This design was run with modified .lib files in place of the original ASAP7 PDK's. Gate delays, capacitances and power were changed (see the excerpt below), so these are not the results of the original ASAP7. The PDK's .lef, .gds and wire RC files are unchanged.

===== src/rtl/prim_rec_node_p.sv =====
// prim_rec_node_p -- primitive-recursion operator node.
//   f(x,0)   = g(x)
//   f(x,y+1) = h(x, y, f(x,y))
// Handshakes with a parent through ST/RD and with two child operator nodes
// (g, h) through their own start/ready pairs. Ready signals are edge-based:
// only a 0->1 transition on ST, G_RD or H_RD is treated as an event.
// Optional feature: define PRIM_REC_TIMEOUT_EN to add parameter TIMEOUT and
// output ERR. A child that does not answer within TIMEOUT cycles makes the
// node abort with RES=0 and ERR=1.
module prim_rec_node_p #(
   parameter int WIDTH   = 16,
   parameter int NARGS   = 2,
   parameter int REC_IDX = NARGS - 1,
   parameter int CNT_W   = 16
`ifdef PRIM_REC_TIMEOUT_EN
   ,
   parameter int TIMEOUT = 65535
`endif
) (
   input  logic                   CLK,
   input  logic                   RST,
   input  logic                   ST,
   input  logic [NARGS*WIDTH-1:0] ARGS,
   output logic                   RD,
   output logic [WIDTH-1:0]       RES,
   output logic                   G_ST,
   input  logic                   G_RD,
   input  logic [WIDTH-1:0]       G_RES,
   output logic                   H_ST,
   input  logic                   H_RD,
   input  logic [WIDTH-1:0]       H_RES,
   output logic [NARGS*WIDTH-1:0] H_ARGS,
   output logic [WIDTH-1:0]       H_ACC
`ifdef PRIM_REC_TIMEOUT_EN
   ,
   output logic                   ERR
`endif
);

   typedef enum logic [1:0] {
      IDLE  = 2'd0,
      G_RUN = 2'd1,
      H_RUN = 2'd2
   } state_t;

   state_t                        state, state_d;

   // Arguments latched at start; slot REC_IDX holds y.
   logic [NARGS-1:0][WIDTH-1:0]   args_q;
   logic [CNT_W-1:0]              cnt;
   logic [CNT_W-1:0]              cnt_nxt;
   logic [CNT_W-1:0]              y_ext;

   // Previous-cycle levels for edge detection.
   logic                          st_q, g_rd_q, h_rd_q;
   logic                          st_edge, g_edge, h_edge;

   // Decisions made by the next-state logic, applied by the register block.
   logic                          start_g, start_h;
   logic                          done;
   logic [WIDTH-1:0]              res_d;
   logic                          acc_ld;
   logic [WIDTH-1:0]              acc_d;
   logic                          cnt_inc;
   logic                          tmo_hit;

   assign st_edge = ST   & ~st_q;
   assign g_edge  = G_RD & ~g_rd_q;
   assign h_edge  = H_RD & ~h_rd_q;

   assign cnt_nxt = cnt + CNT_W'(1);
   assign y_ext   = CNT_W'(args_q[REC_IDX]);

   // h sees the latched arguments with the recursion slot replaced by the
   // current iteration index.
   for (genvar k = 0; k < NARGS; k++) begin : g_hargs
      if (k == REC_IDX) begin : g_rec
         assign H_ARGS[k*WIDTH +: WIDTH] = cnt[WIDTH-1:0];
      end else begin : g_pass
         assign H_ARGS[k*WIDTH +: WIDTH] = args_q[k];
      end
   end

`ifdef PRIM_REC_TIMEOUT_EN
   localparam int TW = (TIMEOUT < 2) ? 1 : $clog2(TIMEOUT + 1);

   logic [TW-1:0] tmo_cnt;
   logic          err_set;

   // tmo_cnt counts cycles spent waiting on the current child; it restarts
   // with every child start pulse, so hitting TIMEOUT-1 here means TIMEOUT
   // cycles have elapsed since that pulse.
   assign tmo_hit = (tmo_cnt == TW'(TIMEOUT - 1));
`else
   assign tmo_hit = 1'b0;
`endif

   // Next-state and per-cycle control decisions.
   always_comb begin
      state_d = state;
      start_g = 1'b0;
      start_h = 1'b0;
      done    = 1'b0;
      res_d   = '0;
      acc_ld  = 1'b0;
      acc_d   = '0;
      cnt_inc = 1'b0;
`ifdef PRIM_REC_TIMEOUT_EN
      err_set = 1'b0;
`endif
      case (state)
         IDLE: begin
            if (st_edge) begin
               start_g = 1'b1;
               state_d = G_RUN;
            end
         end
         G_RUN: begin
            if (g_edge) begin
               acc_ld = 1'b1;
               acc_d  = G_RES;
               if (args_q[REC_IDX] == '0) begin
                  done    = 1'b1;
                  res_d   = G_RES;
                  state_d = IDLE;
               end else begin
                  start_h = 1'b1;
                  state_d = H_RUN;
               end
            end else if (tmo_hit) begin
               done    = 1'b1;
               state_d = IDLE;
`ifdef PRIM_REC_TIMEOUT_EN
               err_set = 1'b1;
`endif
            end
         end
         H_RUN: begin
            if (h_edge) begin
               acc_ld  = 1'b1;
               acc_d   = H_RES;
               cnt_inc = 1'b1;
               if (cnt_nxt == y_ext) begin
                  done    = 1'b1;
                  res_d   = H_RES;
                  state_d = IDLE;
               end else begin
                  start_h = 1'b1;
               end
            end else if (tmo_hit) begin
               done    = 1'b1;
               state_d = IDLE;
`ifdef PRIM_REC_TIMEOUT_EN
               err_set = 1'b1;
`endif
            end
         end
         default: state_d = IDLE;
      endcase
   end

   // State, datapath and registered handshake outputs.
   always_ff @(posedge CLK) begin
      if (!RST) begin
         state  <= IDLE;
         st_q   <= 1'b0;
         g_rd_q <= 1'b0;
         h_rd_q <= 1'b0;
         args_q <= '0;
         cnt    <= '0;
         RD     <= 1'b1;
         RES    <= '0;
         G_ST   <= 1'b0;
         H_ST   <= 1'b0;
         H_ACC  <= '0;
      end else begin
         state  <= state_d;
         st_q   <= ST;
         g_rd_q <= G_RD;
         h_rd_q <= H_RD;
         G_ST   <= start_g;
         H_ST   <= start_h;
         if (start_g) begin
            args_q <= ARGS;
            cnt    <= '0;
            RD     <= 1'b0;
         end
         if (cnt_inc)
            cnt <= cnt_nxt;
         if (acc_ld)
            H_ACC <= acc_d;
         if (done) begin
            RES <= res_d;
            RD  <= 1'b1;
         end
      end
   end

`ifdef PRIM_REC_TIMEOUT_EN
   // Child-wait watchdog and sticky error flag (cleared by the next start).
   always_ff @(posedge CLK) begin
      if (!RST) begin
         tmo_cnt <= '0;
         ERR     <= 1'b0;
      end else begin
         if (start_g || start_h)
            tmo_cnt <= '0;
         else if (state != IDLE)
            tmo_cnt <= tmo_cnt + TW'(1);
         if (start_g)
            ERR <= 1'b0;
         else if (err_set)
            ERR <= 1'b1;
      end
   end
`endif

endmodule


===== config.mk =====
export PLATFORM = asap7
export DESIGN_NAME = prim_rec_node_p
export DESIGN_NICKNAME = d
export VERILOG_FILES = /design/src/rtl/prim_rec_node_p.sv
export SDC_FILE = /design/constraint.sdc
export NUM_CORES = 1
export LEC_CHECK = 0
export BC_NLDM_LIB_FILES = /design/modified/asap7sc7p5t_AO_RVT_FF_nldm_211120.lib /design/modified/asap7sc7p5t_INVBUF_RVT_FF_nldm_220122.lib /design/modified/asap7sc7p5t_OA_RVT_FF_nldm_211120.lib /design/modified/asap7sc7p5t_SIMPLE_RVT_FF_nldm_211120.lib /design/modified/asap7sc7p5t_SEQ_RVT_FF_nldm_220123.lib
export BUFFER_PORTS_ARGS = -buffer_cell BUFx2_ASAP7_75t_R
export CORE_MARGIN = 0.5
export CORE_UTILIZATION = 28
export CORNER = BC
export CTS_BUF_LIST = BUFx4_ASAP7_75t_R BUFx8_ASAP7_75t_R BUFx16f_ASAP7_75t_R
export DETAILED_ROUTE_END_ITERATION = 6
export PLACE_DENSITY_LB_ADDON = 0.1
export SLEW_MARGIN = 20
export SYNTH_ARGS = -nofsm -noshare
export SYNTH_HDL_FRONTEND = slang
export SYNTH_SLANG_ARGS = --single-unit

===== constraint.sdc =====
# times in ps, capacitances in fF
create_clock -name CLK -period 500 [get_ports CLK]
set_input_delay 75 -clock CLK [delete_from_list [all_inputs] [get_ports CLK]]
set_output_delay 75 -clock CLK [all_outputs]
set_load 2 [all_outputs]

===== asap7_excerpts/config.mk =====
# Some lines of asap7/config.mk
# The design's config.mk overrides what is set with ?=.
export DONT_USE_CELLS          = *x1p*_ASAP7* *xp*_ASAP7*
export DONT_USE_CELLS          += SDF* ICG*
export MIN_ROUTING_LAYER       ?= M2
export MIN_CLK_ROUTING_LAYER   ?= M4
export MAX_ROUTING_LAYER       ?= M7

===== asap7_excerpts/tech.lef =====
# Some lines of asap7/lef/asap7_tech_1x_201209.lef
LAYER M2
  TYPE ROUTING ;
  DIRECTION HORIZONTAL ;
  WIDTH 0.018 ;
  PITCH 0.045 0.036 ;
END M2
LAYER M3
  TYPE ROUTING ;
  DIRECTION VERTICAL ;
  PITCH 0.036 ;
  WIDTH 0.018 ;
END M3
LAYER M4
  TYPE ROUTING ;
  DIRECTION HORIZONTAL ;
  PITCH 0.048 ;
  WIDTH 0.024 ;
END M4
LAYER M5
  TYPE ROUTING ;
  DIRECTION VERTICAL ;
  PITCH 0.048 ;
  WIDTH 0.024 ;
END M5
LAYER M6
  TYPE ROUTING ;
  DIRECTION HORIZONTAL ;
  PITCH 0.064 ;
  WIDTH 0.032 ;
END M6
LAYER M7
  TYPE ROUTING ;
  DIRECTION VERTICAL ;
  PITCH 0.064 ;
  WIDTH 0.032 ;
  TYPE ROUTING ;
  DIRECTION VERTICAL ;
END M7
# Some lines of asap7/lef/asap7sc7p5t_28_R_1x_220121a.lef
SITE asap7sc7p5t
  CLASS CORE ;
  SIZE 0.054 BY 0.270 ;
END asap7sc7p5t

===== asap7_excerpts/setRC.tcl =====
# Some lines of asap7/setRC.tcl
# kohm/um and fF/um, for estimates until the routed wires are extracted.
set_layer_rc -layer M2 -resistance 4.62311E-02 -capacitance 1.84542E-01
set_layer_rc -layer M3 -resistance 3.63251E-02 -capacitance 1.53955E-01
set_layer_rc -layer M4 -resistance 2.03083E-02 -capacitance 1.89434E-01
set_layer_rc -layer M5 -resistance 1.93005E-02 -capacitance 1.71593E-01
set_layer_rc -layer M6 -resistance 1.18619E-02 -capacitance 1.76146E-01
set_layer_rc -layer M7 -resistance 1.25311E-02 -capacitance 1.47030E-01
set_wire_rc -signal -resistance 3.23151E-02 -capacitance 1.73323E-01
set_wire_rc -clock -resistance 5.13971E-02 -capacitance 1.44549E-01

===== asap7_excerpts/modified/cells.lib =====
/* Modified .lib (not the original ASAP7 values) */
/* An excerpt, not the whole library; the values are the modified ones that the flow read. Cells:
   for some kinds of gate, the type with the most instances after synthesis (run 1). It also covers
   part of the worst setup path after synthesis (run 1). Some of that path's arcs have their delay
   table, with only the index points near the path's slews and loads. Of an arc's conditions, only
   those that set its delay on the path are kept. Further tables are examples, with their first few
   index points only. All files have the units and conditions of the first. Everything else is left
   out. */
/* /design/modified/asap7sc7p5t_AO_RVT_FF_nldm_211120.lib (modified) */
library (asap7sc7p5t_AO_RVT_FF_nldm_211120) {
  delay_model : table_lookup;
  capacitive_load_unit (1,ff);
  leakage_power_unit : "1pW";
  time_unit : "1ps";
  voltage_unit : "1V";
  input_threshold_pct_fall : 50;
  input_threshold_pct_rise : 50;
  nom_voltage : 0.77;
  output_threshold_pct_fall : 50;
  output_threshold_pct_rise : 50;
  slew_lower_threshold_pct_fall : 10;
  slew_lower_threshold_pct_rise : 10;
  slew_upper_threshold_pct_fall : 90;
  slew_upper_threshold_pct_rise : 90;
  lu_table_template (delay_template_7x7_x1) {
    variable_1 : input_net_transition;
    variable_2 : total_output_net_capacitance;
  }
  cell (AOI211x1_ASAP7_75t_R) {
    area : 0.17496;
    leakage_power () {
      value : 110.673;
    }
    pin (Y) {
      direction : output;
      function : "(!A1 * !B * !C) + (!A2 * !B * !C)";
      max_capacitance : 46.08;
      timing () {
        related_pin : "A1";
        timing_sense : negative_unate;
        timing_type : combinational;
        cell_rise (delay_template_7x7_x1) {
          index_1 ("5, 10");
          index_2 ("0.72, 1.44");
          values ( \
            "10.2042, 13.125", \
            "11.318, 14.2522" \
          );
        }
      }
    }
    pin (A1) {
      direction : input;
      capacitance : 1.15387;
    }
    pin (A2) {
      direction : input;
      capacitance : 1.25622;
    }
    pin (B) {
      direction : input;
      capacitance : 1.22859;
    }
    pin (C) {
      direction : input;
      capacitance : 1.3352;
    }
  }
}
/* /design/modified/asap7sc7p5t_INVBUF_RVT_FF_nldm_220122.lib (modified) */
library (asap7sc7p5t_INVBUF_RVT_FF_nldm_211120) {
  lu_table_template (delay_template_7x7_x1) {
    variable_1 : input_net_transition;
    variable_2 : total_output_net_capacitance;
  }
  power_lut_template (power_template_7x7_x1) {
    variable_1 : input_transition_time;
    variable_2 : total_output_net_capacitance;
  }
  cell (BUFx2_ASAP7_75t_R) {
    area : 0.0729;
    leakage_power () {
      value : 140.036;
    }
    pin (Y) {
      direction : output;
      function : "A";
      max_capacitance : 92.16;
    }
    pin (A) {
      direction : input;
      capacitance : 0.571272;
    }
  }
  cell (BUFx4f_ASAP7_75t_R) {
    area : 0.11664;
    pin (Y) {
      direction : output;
      function : "A";
      max_capacitance : 184.32;
      timing () {
        related_pin : "A";
        timing_sense : positive_unate;
        timing_type : combinational;
        cell_rise (delay_template_7x7_x1) {
          index_1 ("10, 20, 40");
          index_2 ("5.76, 11.52, 23.04");
          values ( \
            "20.6989, 25.9654, 35.9695", \
            "24.0832, 29.3266, 39.2952", \
            "28.6911, 34.0508, 44.0554" \
          );
        }
      }
    }
    pin (A) {
      direction : input;
      capacitance : 1.07905;
    }
  }
  cell (INVx1_ASAP7_75t_R) {
    area : 0.04374;
    leakage_power () {
      value : 66.2109;
    }
    pin (Y) {
      direction : output;
      function : "!A";
      max_capacitance : 46.08;
      timing () {
        related_pin : "A";
        timing_sense : negative_unate;
        timing_type : combinational;
        cell_rise (delay_template_7x7_x1) {
          index_1 ("5, 10");
          index_2 ("0.72, 1.44");
          values ( \
            "10.2446, 14.14", \
            "13.16, 17.4571" \
          );
        }
      }
      internal_power () {
        related_pin : "A";
        rise_power (power_template_7x7_x1) {
          index_1 ("5, 10, 20");
          index_2 ("0.72, 1.44");
          values ( \
            "0.12333, 0.127019", \
            "0.118746, 0.120966", \
            "0.120347, 0.121214" \
          );
        }
      }
    }
    pin (A) {
      direction : input;
      capacitance : 0.827296;
    }
  }
}
/* /design/modified/asap7sc7p5t_OA_RVT_FF_nldm_211120.lib (modified) */
library (asap7sc7p5t_OA_RVT_FF_nldm_211120) {
  lu_table_template (delay_template_7x7_x1) {
    variable_1 : input_net_transition;
    variable_2 : total_output_net_capacitance;
  }
  power_lut_template (power_template_7x7_x1) {
    variable_1 : input_transition_time;
    variable_2 : total_output_net_capacitance;
  }
  cell (OA211x2_ASAP7_75t_R) {
    area : 0.11664;
    leakage_power () {
      value : 167.002;
    }
    pin (Y) {
      direction : output;
      function : "(A1 * B * C) + (A2 * B * C)";
      max_capacitance : 92.16;
      internal_power () {
        related_pin : "C";
        when : "(!A1 * A2 * B)";
        rise_power (power_template_7x7_x1) {
          index_1 ("5, 10, 20");
          index_2 ("1.44, 2.88, 5.76");
          values ( \
            "0.31927, 0.327616, 0.340462", \
            "0.316309, 0.324373, 0.33733", \
            "0.312634, 0.319447, 0.32342" \
          );
        }
      }
    }
    pin (A1) {
      direction : input;
      capacitance : 0.654811;
    }
    pin (A2) {
      direction : input;
      capacitance : 0.690207;
    }
    pin (B) {
      direction : input;
      capacitance : 0.528791;
    }
    pin (C) {
      direction : input;
      capacitance : 0.541186;
    }
  }
  cell (OA21x2_ASAP7_75t_R) {
    area : 0.10206;
    pin (Y) {
      direction : output;
      function : "(A1 * B) + (A2 * B)";
      max_capacitance : 92.16;
      timing () {
        related_pin : "B";
        timing_sense : positive_unate;
        timing_type : combinational;
        when : "(A1 * !A2)";
        cell_rise (delay_template_7x7_x1) {
          index_1 ("5, 10, 20");
          index_2 ("1.44, 2.88");
          values ( \
            "28.7105, 33.2256", \
            "30.3355, 34.8478", \
            "33.5089, 38.0148" \
          );
        }
      }
    }
    pin (A1) {
      direction : input;
      capacitance : 0.748212;
    }
    pin (A2) {
      direction : input;
      capacitance : 0.784673;
    }
    pin (B) {
      direction : input;
      capacitance : 0.769948;
    }
  }
}
/* /design/modified/asap7sc7p5t_SIMPLE_RVT_FF_nldm_211120.lib (modified) */
library (asap7sc7p5t_SIMPLE_RVT_FF_nldm_250407) {
  lu_table_template (delay_template_7x7) {
    variable_1 : input_net_transition;
    variable_2 : total_output_net_capacitance;
  }
  cell (AND3x4_ASAP7_75t_R) {
    area : 0.20412;
    pin (Y) {
      direction : output;
      function : "(A * B * C)";
      max_capacitance : 184.32;
      timing () {
        related_pin : "B";
        timing_sense : positive_unate;
        timing_type : combinational;
        cell_rise (delay_template_7x7) {
          index_1 ("5, 10, 20, 40");
          index_2 ("2.88, 5.76");
          values ( \
            "32.4274, 37.1522", \
            "34.2568, 38.9776", \
            "37.6126, 42.3195", \
            "42.8139, 47.6163" \
          );
        }
      }
    }
    pin (A) {
      direction : input;
      capacitance : 0.976734;
    }
    pin (B) {
      direction : input;
      capacitance : 0.936639;
    }
    pin (C) {
      direction : input;
      capacitance : 0.968571;
    }
  }
  cell (AND4x1_ASAP7_75t_R) {
    area : 0.10206;
    cell_leakage_power : 123.523;
    leakage_power () {
      value : 123.523;
    }
    pin (Y) {
      direction : output;
      function : "(A * B * C * D)";
      max_capacitance : 46.08;
    }
    pin (A) {
      direction : input;
      capacitance : 0.591831;
    }
    pin (B) {
      direction : input;
      capacitance : 0.552473;
    }
    pin (C) {
      direction : input;
      capacitance : 0.5509;
    }
    pin (D) {
      direction : input;
      capacitance : 0.56705;
    }
  }
  cell (NAND2x1_ASAP7_75t_R) {
    area : 0.08748;
    cell_leakage_power : 98.5808;
    leakage_power () {
      value : 98.5808;
    }
    pin (Y) {
      direction : output;
      function : "(!A) + (!B)";
      max_capacitance : 46.08;
      timing () {
        related_pin : "A";
        timing_sense : negative_unate;
        timing_type : combinational;
        cell_rise (delay_template_7x7) {
          index_1 ("5, 10");
          index_2 ("0.72, 1.44, 2.88");
          values ( \
            "12.4079, 15.6115, 21.8389", \
            "15.0304, 18.2531, 24.5229" \
          );
        }
      }
    }
    pin (A) {
      direction : input;
      capacitance : 1.40267;
    }
    pin (B) {
      direction : input;
      capacitance : 1.40471;
    }
  }
  cell (NOR2x1_ASAP7_75t_R) {
    area : 0.08748;
    cell_leakage_power : 96.7918;
    leakage_power () {
      value : 96.7918;
    }
    pin (Y) {
      direction : output;
      function : "(!A * !B)";
      max_capacitance : 46.08;
      timing () {
        related_pin : "A";
        timing_sense : negative_unate;
        timing_type : combinational;
        cell_rise (delay_template_7x7) {
          index_1 ("5, 10");
          index_2 ("0.72, 1.44");
          values ( \
            "12.9738, 16.5859", \
            "15.3041, 19.0315" \
          );
        }
      }
    }
    pin (A) {
      direction : input;
      capacitance : 1.40538;
    }
    pin (B) {
      direction : input;
      capacitance : 1.42441;
    }
  }
  cell (OR2x2_ASAP7_75t_R) {
    area : 0.08748;
    cell_leakage_power : 179.422;
    leakage_power () {
      value : 179.422;
    }
    pin (Y) {
      direction : output;
      function : "(A) + (B)";
      max_capacitance : 92.16;
    }
    pin (A) {
      direction : input;
      capacitance : 0.660237;
    }
    pin (B) {
      direction : input;
      capacitance : 0.657848;
    }
  }
  cell (OR5x1_ASAP7_75t_R) {
    area : 0.11664;
    pin (Y) {
      direction : output;
      function : "(A) + (B) + (C) + (D) + (E)";
      max_capacitance : 46.08;
      timing () {
        related_pin : "C";
        timing_sense : positive_unate;
        timing_type : combinational;
        cell_fall (delay_template_7x7) {
          index_1 ("20, 40, 80");
          index_2 ("0.72, 1.44");
          values ( \
            "65.5977, 72.0122", \
            "72.1958, 78.7202", \
            "82.1564, 88.8325" \
          );
        }
      }
    }
    pin (A) {
      direction : input;
      capacitance : 0.652441;
    }
    pin (B) {
      direction : input;
      capacitance : 0.60085;
    }
    pin (C) {
      direction : input;
      capacitance : 0.598545;
    }
    pin (D) {
      direction : input;
      capacitance : 0.599012;
    }
    pin (E) {
      direction : input;
      capacitance : 0.645896;
    }
  }
  cell (XNOR2x2_ASAP7_75t_R) {
    area : 0.16038;
    cell_leakage_power : 213.024;
    leakage_power () {
      value : 213.024;
    }
    pin (Y) {
      direction : output;
      function : "(A * B) + (!A * !B)";
      max_capacitance : 92.16;
      timing () {
        related_pin : "A";
        timing_sense : non_unate;
        timing_type : combinational;
        cell_rise (delay_template_7x7) {
          index_1 ("20, 40, 80, 160");
          index_2 ("1.44, 2.88");
          values ( \
            "30.1303, 32.9903", \
            "33.7971, 36.6568", \
            "39.0721, 41.9386", \
            "46.7543, 49.6431" \
          );
        }
      }
    }
    pin (A) {
      direction : input;
      capacitance : 0.963194;
    }
    pin (B) {
      direction : input;
      capacitance : 0.902763;
    }
  }
}
/* /design/modified/asap7sc7p5t_SEQ_RVT_FF_nldm_220123.lib (modified) */
library (asap7sc7p5t_SEQ_RVT_FF_nldm_220123) {
  lu_table_template (delay_template_7x7) {
    variable_1 : input_net_transition;
    variable_2 : total_output_net_capacitance;
  }
  power_lut_template (passive_power_template_7x1) {
    variable_1 : input_transition_time;
  }
  cell (DFFHQNx1_ASAP7_75t_R) {
    area : 0.2916;
    leakage_power () {
      value : 233.582;
    }
    pin (QN) {
      direction : output;
      function : "IQN";
      max_capacitance : 46.08;
      timing () {
        related_pin : "CLK";
        timing_sense : non_unate;
        timing_type : rising_edge;
        cell_fall (delay_template_7x7) {
          index_1 ("5, 10");
          index_2 ("2.88, 5.76");
          values ( \
            "49.8786, 60.5106", \
            "51.714, 62.3448" \
          );
        }
      }
    }
    pin (CLK) {
      direction : input;
      capacitance : 0.626412;
      internal_power () {
        when : "(!D * !QN)";
        fall_power (passive_power_template_7x1) {
          index_1 ("5, 10, 20");
          values ( \
            "1.03651, 1.02815, 1.0207" \
          );
        }
      }
    }
    pin (D) {
      direction : input;
      capacitance : 0.74562;
    }
    ff (IQN,IQNN) {
      clocked_on : "CLK";
      next_state : "!D";
    }
  }
}

(results with the modified .lib)
=== The excerpt's cells in the synthesized netlist (run 1) ===
{| class="wikitable"
|+ Instances and area
! library cell !! number !! total area (um^2)
|-
| DFFHQNx1 || 88 || 25.661
|-
| INVx1 || 77 || 3.368
|-
| OA211x2 || 35 || 4.082
|-
| BUFx2 || 34 || 2.479
|-
| OA21x2 || 31 || 3.164
|-
| OR2x2 || 25 || 2.187
|-
| NOR2x1 || 24 || 2.100
|-
| AND4x1 || 23 || 2.347
|-
| NAND2x1 || 23 || 2.012
|-
| AOI211x1 || 17 || 2.974
|-
| XNOR2x2 || 12 || 1.925
|-
| OR5x1 || 2 || 0.233
|-
| AND3x4 || 1 || 0.204
|-
| BUFx4f || 1 || 0.117
|-
| types not in the excerpt (22) || 155 || 18.575
|-
| total || 548 || 71.427
|}

=== Slew, load and delay along the worst setup path after synthesis (run 1) ===
OpenSTA, ideal clock, no wires.

* Kind: register to register
* Launch clock arrival: 0.0 ps

{| class="wikitable"
|+ Arcs
! library cell !! arc !! transitions !! slew at the input (ps) !! fanout !! output load (fF) !! arc delay (ps)
|-
| DFFHQNx1 || CLK to QN || rise to fall || 0.0 || 6 || 4.58 || 54.3
|-
| OR5x1 || C to Y || fall to fall || 39.3 || 1 || 0.69 || 71.6
|-
| BUFx3 || A to Y || fall to fall || 23.4 || 7 || 7.32 || 29.9
|-
| OR5x1 || D to Y || fall to fall || 20.0 || 2 || 2.37 || 81.0
|-
| XNOR2x2 || A to Y || fall to rise || 41.1 || 1 || 0.77 || 32.6
|-
| OA21x2 || B to Y || rise to rise || 9.4 || 3 || 2.01 || 31.9
|-
| AND3x4 || B to Y || rise to rise || 18.6 || 7 || 4.48 || 39.8
|-
| BUFx4f || A to Y || rise to rise || 20.8 || 10 || 6.48 || 24.9
|-
| AND4x1 || D to Y || rise to rise || 16.8 || 1 || 1.17 || 39.4
|-
| OA31x2 || A2 to Y || rise to rise || 21.4 || 1 || 0.75 || 40.3
|}

* Arrival time: 445.7 ps
* Data required time: 482.9 ps
* Path slack: 37.2 ps

(results with the modified .lib)
==> results.md, run 1 <==
- Status: finished, final reports clean
- IO Port Bufs: 135
- FF+latch count, synth: 88
- Commonest non-fill, non-tap cells in the layout: 135 x BUFx2, 88 x DFFHQNx1, 77 x INVx1, 35 x OA211x2, 31 x OA21x2
- Clock power share: 0.268
- CTS tree: done
- Ports: 136
- Yosys cell types: 36
- Wire length on M2: 755 µm
- Final Hold Viols: 0
- Core area: 254 µm²
- PnR worst setup slack: 15.4 ps
- Full die area: 288 µm²
- CTS sink cnt: 88
- Vias in the first global route: 5194
- Slew @ Worst Pin: 208 ps
- Hold buffer count at CTS: 0
- Initial core utilization: 0.281
- Largest net degree at the start of global routing: 52
- Ratio of cells with drive above 1 in the final layout: 0.479
- Psw: 194 µW
- Int Pwr: 534 µW
- Total GRT Usage: 0.0738
- Crit path kind: flip-flop to flip-flop
- First-pass GRT wire length: 2650 µm
- Cell count after synthesis: 548
- Synth Net Count: 617
- DRT Pass-1 Iters: 4
- CP Capture Type: flip-flop
- Vias: 5454
- CTS Buf Count: 9
- CTS max path bufs: 2
- Final HPWL DP: 1280 µm
- Leakage: 0.0907 µW
- Clock Skew: 5.07 ps
- Async SR Flop Fraction: 0
- Seq/Total Area, Yosys: 0.359
- ANT nets after route: 0
- CP Max Fanout: 17
- Most common cell after layout, fill and taps aside: BUFx2
- Synth Area per Inst: 0.130 µm²
- Via-to-Cell Ratio: 6.86
- Skew-Pair Late Insertion Delay: 67 ps
- Residual DRC: 0
- Die width: 17.0 µm
- M3 wire length: 801 µm
- Synth Cell Area: 71.4 µm²
- Fmax: 2060 MHz
- Yosys warning count: 1
- ANT cells: 0
- Req. time, crit path: 564 ps
- Switch share: 0.266
- Gate power share: 0.165
- Reg clk slew, reported paths: 30 ps
- Final Max Slew Viols: 0
- Top FF cell, synth: DFFHQNx1
- Setup TNS Final: 0 ps
- Final #Nets: 741
- Die Y: 17.0 µm
- Endpoints failing setup: 0
- Worst EP arrival: 548 ps
- Pwr Density: 8540 mW/mm²
- Synth-to-layout area growth: 19.4%
- Minimum clock period: 485 ps
- Share of power burned in registers: 0.567
- Final wirelength: 1770 µm
- Fin crit share: 0.969
- Hold Crit Class: primary input to flip-flop
- H-tree lvl count: 3
- Critical path startpoint category: flip-flop
- Drt wl/cell: 2.22 µm
- Maxcap violations: 0
- Routability Congestion: 0.538
- Std-Cell Rows: 59
- Initial DRC Count: 77
- Unrepaired setup endpoints after global routing: false
- VDD IR max: 1.85 mV
- Root Driver: BUFx4
- Grt total ovfl: 0
- DR WL M4: 167 µm
- Setup WS pre-CTS: 11.4 ps
- Slew headroom: 0.348
-- Yosys cell counts (4+ instances only) --
library cell,instances,area (µm²)
OR2x2,25,2.19
OAI21x1,4,0.467
OR3x1,17,1.49
AOI211x1,17,2.97
OA21x2,31,3.16
AO32x1,8,0.933
OA211x2,35,4.08
DFFHQNx1,88,25.7
NAND2x1,23,2.01
BUFx6f,4,0.583
AO21x1,12,1.05
BUFx2,34,2.48
OA31x2,15,3.28
BUFx3,7,0.612
AOI21x1,10,1.17
AND4x1,23,2.35
AO22x1,16,2.10
XOR2x2,5,0.802
AND2x2,16,1.40
INVx1,77,3.37
OR4x1,8,0.816
XNOR2x2,12,1.92
AND3x1,20,1.75
NOR2x1,24,2.10
-- critical path, stage by stage (launching register included) --
cell	delay [ps]
DFFHQNx1	63
OR4x2	89
BUFx3	30
OR3x1	53
OR4x1	62
AO32x1	35
AND4x1	30
BUFx6f	29
AND2x2	35
OR4x1	51
-- power groups by stage --
stage	registers (µW)	logic (µW)	clock network, µW
finish	413	120	195
global route	414	125	206
CTS	413	121	198
detailed placement	427	120	0
global placement	427	120	0
floorplan	424	94.5	0
-- per-layer routing --
| layer | part of all wire | GRT usage |
|---|---|---|
| M2 | 0.43 | 0.179 |
| M3 | 0.45 | 0.139 |
| M4 | 0.094 | 0.0228 |
| M5 | 0.024 | 0.0206 |
| M6 | 0 | 0 |
| M7 | 0 | 0 |
-- metrics by stage --
stage | hold WS (ps) | total power, µW | cell area, µm² | std cells | util
after global routing | 26.2 | 745 | 85.3 | 795 | 0.336
after CTS | 27.4 | 732 | 85.2 | 794 | 0.336
final | 29.0 | 728 | 85.3 | 795 | 0.336
after detailed placement | 67.9 | 548 | 83.0 | 778 | 0.327
after floorplan | 63.3 | 519 | 71.4 | 548 | -
after global placement | 67.7 | 548 | 83.0 | 778 | 0.327
-- timing repair --
action | CTS | global route
setup endpoints to repair | 0 | 14
gates resized for setup | 0 | 1
setup buffers | 0 | 1
-- logic make-up (layout without fill, tap and decap cells) --
kind of cell,count (synthesis),in the layout,share of synthesized area
buf+inv,125,254,0.106
xor+xnor,17,17,0.0382
compound gates,150,150,0.274
flops,88,88,0.359
simple gates,168,168,0.223
-- worst paths after layout --
kind / from / to / slack (ps) / cells past startpoint
min: ST / st_q$_SDFF_PN0_ / 29 / 2
max: cnt[4]$_SDFFE_PN0P_ / RD$_SDFFE_PP1P_ / 15 / 9
min reg2reg: cnt[4]$_SDFFE_PN0P_ / cnt[4]$_SDFFE_PN0P_ / 70 / 2
max reg2reg: cnt[4]$_SDFFE_PN0P_ / RD$_SDFFE_PP1P_ / 15 / 9
-- area by class of cell --
cell class                      instances  area, µm²
Timing Repair Buffer                  161       12.3
Fill cell                            1250        169
Multi-Input combinational cell        335       38.4
Clock buffer                           12       1.74
Inverter                               77       3.37
Clock inverter                          4      0.379
Sequential cell                        88       25.7
Tap cell                              118       3.44
-- registers in the layout, summed over array words and instances (netlist names) --
signal / count
H_ACC: 16
G_ST: 1
state: 2
cnt: 16
st_q: 1
RD: 1
H_ARGS: 16
g_rd_q: 1
h_rd_q: 1
y_ext: 16
H_ST: 1
RES: 16
No activity file was read; power rests on OpenSTA's default activity.
==> run 2, diff against run 1 <==
Clock period 500 ps to 460 ps, I/O delays scaled along.
(results with the modified .lib)
==> run 2 against run 1 <==
Largest power group unchanged. Non-clock buffer count rose by 22. Sequential power rose by 8.7%. Via count rose by 1.4%. Highest routed layer unchanged. Combinational power rose by 13%. Count of clock-buffer cells in the layout did not move. Sequential cell count did not move. Clock skew fell by 0.68 ps.
==> results.md, run 2 (same netlist as run 1, synthesis figures left out) <==
- M3 wire length: 812 µm
- Setup WS pre-CTS: 5.42 ps
- Slowest cell delay on critical path: 86 ps
- CTS tree: done
- Crit path kind: flip-flop to flip-flop
- Pwr Density: 9080 mW/mm²
- Placement Cell Area: 84.0 µm²
- CP max stage cell: OR5x1
- Final #Nets: 763
- DR WL M4: 145 µm
- Switch share: 0.266
- Minimum clock period: 448 ps
- Residual DRC: 0
- Reg clk slew, reported paths: 30 ps
- Leakage: 0.0960 µW
- Int Pwr: 584 µW
- Crit path cell chain: OR5x1, OR5x1, XNOR2x2, OA21x2, AND3x4, BUFx4f, AND4x1, OA31x2
- Clock power share: 0.265
- Final Max Slew Viols: 0
- Cell Count Post-Placement: 787
- Reg-to-reg critical path endpoint: RES[0]$_SDFFE_PN0P_
- Slew headroom: 0.361
- Grt total ovfl: 0
- Drt wl/cell: 2.19 µm
- Hold Crit Class: primary input to flip-flop
- IO Port Bufs: 135
- Fmax: 2230 MHz
- Clock Skew: 4.39 ps
- Most frequent CP cell: OR5x1
- H-tree lvl count: 3
- Status: finished, final reports clean
- CP Max Fanout: 8
- Std-Cell Rows: 59
- Fin crit share: 0.973
- Die width: 17.0 µm
- VDD IR max: 1.88 mV
- Root Driver: BUFx4
- Maxcap violations: 0
- Slew @ Worst Pin: 205 ps
- Skew-Pair Late Insertion Delay: 66 ps
- Setup TNS Final: 0 ps
- Reg2reg start: cnt[0]$_SDFFE_PN0P_
- Vias in the first global route: 5304
- ANT cells: 0
- Routability Congestion: 0.548
- Full die area: 288 µm²
- Filler cells: 1259
- CP startpoint: cnt[0]$_SDFFE_PN0P_
- Synth-to-layout area growth: 22.8%
- Largest net degree at the start of global routing: 47
- Fin cells: 817
- Via-to-Cell Ratio: 6.77
- Total GRT Usage: 0.0752
- Ports: 136
- Final wirelength: 1790 µm
- Die Y: 17.0 µm
- CTS sink cnt: 88
- Vias: 5531
- Share of power burned in registers: 0.564
- Most common cell after layout, fill and taps aside: BUFx2
- Final HPWL DP: 1310 µm
- Ratio of cells with drive above 1 in the final layout: 0.496
- Commonest non-fill, non-tap cells in the layout: 135 x BUFx2, 88 x DFFHQNx1, 77 x INVx1, 39 x BUFx3, 35 x OA211x2
- Unrepaired setup endpoints after global routing: false
- First-pass GRT wire length: 2720 µm
- CP Capture Type: flip-flop
- Endpoints failing setup: 0
- Wire length on M2: 779 µm
- Worst R2R Path Depth: 8
- Worst EP arrival: 501 ps
- Reg-to-reg setup timing slack: 12 ps
- ANT nets after route: 0
- Initial core utilization: 0.281
- PnR worst setup slack: 12.4 ps
- CTS max path bufs: 2
- Post-route cell area: 87.7 µm²
- Hold buffer count at CTS: 0
- Gate power share: 0.171
- Critical path startpoint category: flip-flop
- Psw: 211 µW
- Final Hold Viols: 0
- Worst Setup EP: RES[0]$_SDFFE_PN0P_
- Initial DRC Count: 79
- Req. time, crit path: 514 ps
- DRT Pass-1 Iters: 3
- CTS Buf Count: 9
- Core area: 254 µm²
-- run 2: cell count changes in the layout (fill, tap and decap cells not counted), sizes merged --
cell / delta
BUF: +22
-- run 2: repair_timing --
item / in CTS / in global routing
pin swaps: 1 / 10
hold endpoints to repair: 0 / 0
cloned: 0 / 0
gates resized for setup: 0 / 5
setup buffers: 1 / 13
setup endpoints to repair: 1 / 14
-- run 2: power by group through the flow --
stage	clock, µW	sequential, µW	combinational, µW
final	211	449	136
after global routing	223	450	143
after CTS	215	449	133
after detailed placement	0	465	132
after global placement	0	465	132
after floorplan	0	461	103
-- run 2: critical path, delay by kind of cell (launching register included) --
| kind | cells | cell delay (ps) |
|---|---|---|
| buf+inv | 1 | 24 |
| flops | 1 | 59 |
| simple gates | 4 | 243 |
| xor+xnor | 1 | 33 |
| compound gates | 2 | 75 |
-- run 2: worst min path at each step --
| stage | start | end | slack (ps) | depth (start not counted) |
|---|---|---|---|---|
| after floorplan | cnt[3]$_SDFFE_PN0P_ | cnt[3]$_SDFFE_PN0P_ | 63 | 2 |
| after global placement | RES[4]$_SDFFE_PN0P_ | RES[4]$_SDFFE_PN0P_ | 73 | 2 |
| after detailed placement | RES[4]$_SDFFE_PN0P_ | RES[4]$_SDFFE_PN0P_ | 74 | 2 |
| after CTS | ST | st_q$_SDFF_PN0_ | 19 | 2 |
| after global routing | ST | st_q$_SDFF_PN0_ | 18 | 2 |
| final | ST | st_q$_SDFF_PN0_ | 24 | 2 |
-- run 2: metrics by stage --
| stage | util | hold WS [ps] | power, µW |
|---|---|---|---|
| CTS | 0.340 | 19.5 | 797 |
| global route | 0.346 | 18.0 | 816 |
| finish | 0.346 | 24.0 | 796 |
| detailed placement | 0.331 | 73.8 | 597 |
| global placement | 0.331 | 72.9 | 597 |
| floorplan | - | 63.3 | 564 |
-- run 2: final cells by class --
cell class	instances	area [µm²]	area share
tap	118	3.44	0.0392
multi-input combinational	335	38.6	0.440
timing repair buffer	183	14.5	0.166
clock inverter	4	0.379	0.00432
inverter	77	3.37	0.0384
clock buffer	12	1.74	0.0198
sequential	88	25.7	0.293
-- run 2: layer usage --
| layer | vias to the layer above | share of wire | global-route usage |
|---|---|---|---|
| M4 | 66 | 0.081 | 0.0201 |
| M5 | 0 | 0.031 | 0.0225 |
| M6 | 0 | 0 | 0 |
| M2 | 2995 | 0.43 | 0.184 |
| M1 | 2184 | - | - |
| M7 | - | 0 | 0 |
| M3 | 286 | 0.45 | 0.142 |
==> run 3, diff against run 2 <==
Settings changed: BUFFER_PORTS_ARGS -buffer_cell BUFx2_ASAP7_75t_R to -buffer_cell BUFx4_ASAP7_75t_R, CTS_BUF_LIST BUFx4_ASAP7_75t_R BUFx8_ASAP7_75t_R BUFx16f_ASAP7_75t_R to BUFx8_ASAP7_75t_R BUFx16f_ASAP7_75t_R.
(results with the modified .lib)
==> run 3 against run 2 <==
Worst setup slack lost 9.0 ps. Sequential share of layout area shrank 1.2 points. Die area is the same. First-iteration DRC count grew 10%. Utilization grew 1.5 points. Via count shrank 1.6%. Maximum frequency shrank 2.0%. Critical endpoint is now RD$_SDFFE_PP1P_. Largest power group unchanged. Highest routed layer unchanged.
==> results.md, run 3 (same netlist as run 1, synthesis figures left out) <==
- Status: finished, final reports clean
- CTS max path bufs: 2
- Reg2reg start: cnt[4]$_SDFFE_PN0P_
- Root Driver: BUFx8
- Slew @ Worst Pin: 211 ps
- Std-Cell Rows: 59
- IO Port Bufs: 135
- Crit path kind: flip-flop to flip-flop
- Via-to-Cell Ratio: 6.68
- ANT cells: 0
- CP Capture Type: flip-flop
- Total power: 817 µW
- Hold Crit Class: primary input to flip-flop
- Residual DRC: 0
- FF+latch area: 25.7 µm²
- Final Hold Viols: 0
- Drt wl/cell: 2.19 µm
- H-tree lvl count: 3
- Routability Congestion: 0.541
- Req. time, crit path: 511 ps
- Worst EP arrival: 508 ps
- VDD IR max: 2.07 mV
- Ports: 136
- Commonest non-fill, non-tap cells in the layout: 135 x BUFx4, 88 x DFFHQNx1, 79 x INVx1, 41 x BUFx3, 35 x OA211x2
- Endpoints failing setup: 0
- Vias in the first global route: 5065
- Fin cells: 815
- First-pass GRT wire length: 2670 µm
- Cell Count Post-Placement: 786
- Fmax: 2190 MHz
- Pwr Density: 8940 mW/mm²
- Fin crit share: 0.993
- ANT nets after route: 0
- Final Max Slew Viols: 0
- Reg clk slew, reported paths: 19 ps
- CP Max Fanout: 17
- Reg-to-reg setup timing slack: 3 ps
- Most common cell after layout, fill and taps aside: BUFx4
- Post-route cell area: 91.4 µm²
- Die Y: 17.0 µm
- CTS tree: done
- Critical path startpoint category: flip-flop
- CP startpoint: cnt[4]$_SDFFE_PN0P_
- Full die area: 288 µm²
- Largest net degree at the start of global routing: 64
- Ratio of cells with drive above 1 in the final layout: 0.491
- Grt total ovfl: 0
- Area taken by multi-input logic gates: 38.4 µm²
- CTS sink cnt: 88
- Die width: 17.0 µm
- Min-delay src: ST
- Leakage: 0.103 µW
- Total GRT Usage: 0.0748
- Slew headroom: 0.342
- Vias: 5443
- Unrepaired setup endpoints after global routing: true
- Maxcap violations: 0
- Synth-to-layout area growth: 28.0%
- Final wirelength: 1780 µm
- Clock Skew: 4.13 ps
- Final HPWL DP: 1280 µm
- Initial DRC Count: 87
- CTS Buf Count: 9
- DRT Pass-1 Iters: 4
- Minimum clock period: 457 ps
- Placement Cell Area: 87.8 µm²
- Skew-Pair Late Insertion Delay: 57 ps
- Initial core utilization: 0.281
- Filler cells: 1271
- Core area: 254 µm²
- Final #Nets: 761
## run 3: repair_timing
item                       in CTS  in global routing
gates resized for setup         0                  1
hold buffers                    0                  0
setup buffers                   0                 13
setup endpoints to repair       0                 15
## run 3: per-layer routing
layer  wire, µm  part of all wire  vias to the layer above  global-route usage
M1            -                 -                     2181                   -
M2          765              0.43                     2874               0.181
M3          819              0.46                      320               0.141
M4          152             0.085                       68              0.0281
M5           44             0.025                        0              0.0158
M6            0                 0                        0                   0
M7            0                 0                        -                   0
## run 3: power breakdown
part           total [µW]  switching, µW  internal (µW)
sequential            449           13.0            436
clock                 224            126           97.2
combinational         145           68.2           77.0
## run 3: area by class of cell
class,count,share of cell area
Sequential cell,88,0.281
Timing Repair Buffer,181,0.198
Inverter,77,0.0368
Clock buffer,11,0.0226
Tap cell,118,0.0376
Multi-Input combinational cell,335,0.420
Clock inverter,5,0.00399
## run 3: final timing paths
path / to / depth (start not counted)
max: RD$_SDFFE_PP1P_ / 10
min: st_q$_SDFF_PN0_ / 2
max reg2reg: RD$_SDFFE_PP1P_ / 10
min reg2reg: RES[4]$_SDFFE_PN0P_ / 2
## run 3: metrics by stage
| step | setup TNS, ps | utilization | worst slack, ps | hold slack [ps] |
|---|---|---|---|---|
| global placement | 0 | 0.346 | 8.88 | 73.3 |
| detailed placement | 0 | 0.346 | 7.57 | 74.1 |
| global route | -4.87 | 0.360 | -4.22 | 37.4 |
| CTS | 0 | 0.356 | 8.75 | 38.8 |
| finish | 0 | 0.360 | 3.39 | 41.1 |
| floorplan | 0 | - | 0.00513 | 63.3 |
## run 3: worst max-delay path: stages (launching register included)
cell and delay (ps):
DFFHQNx1 53, OR4x1 78, BUFx3 36, NOR3x1 36
BUFx3 39, AOI21x1 12, OA211x2 46, AND4x1 28
BUFx6f 28, AND2x2 36, OR4x1 51
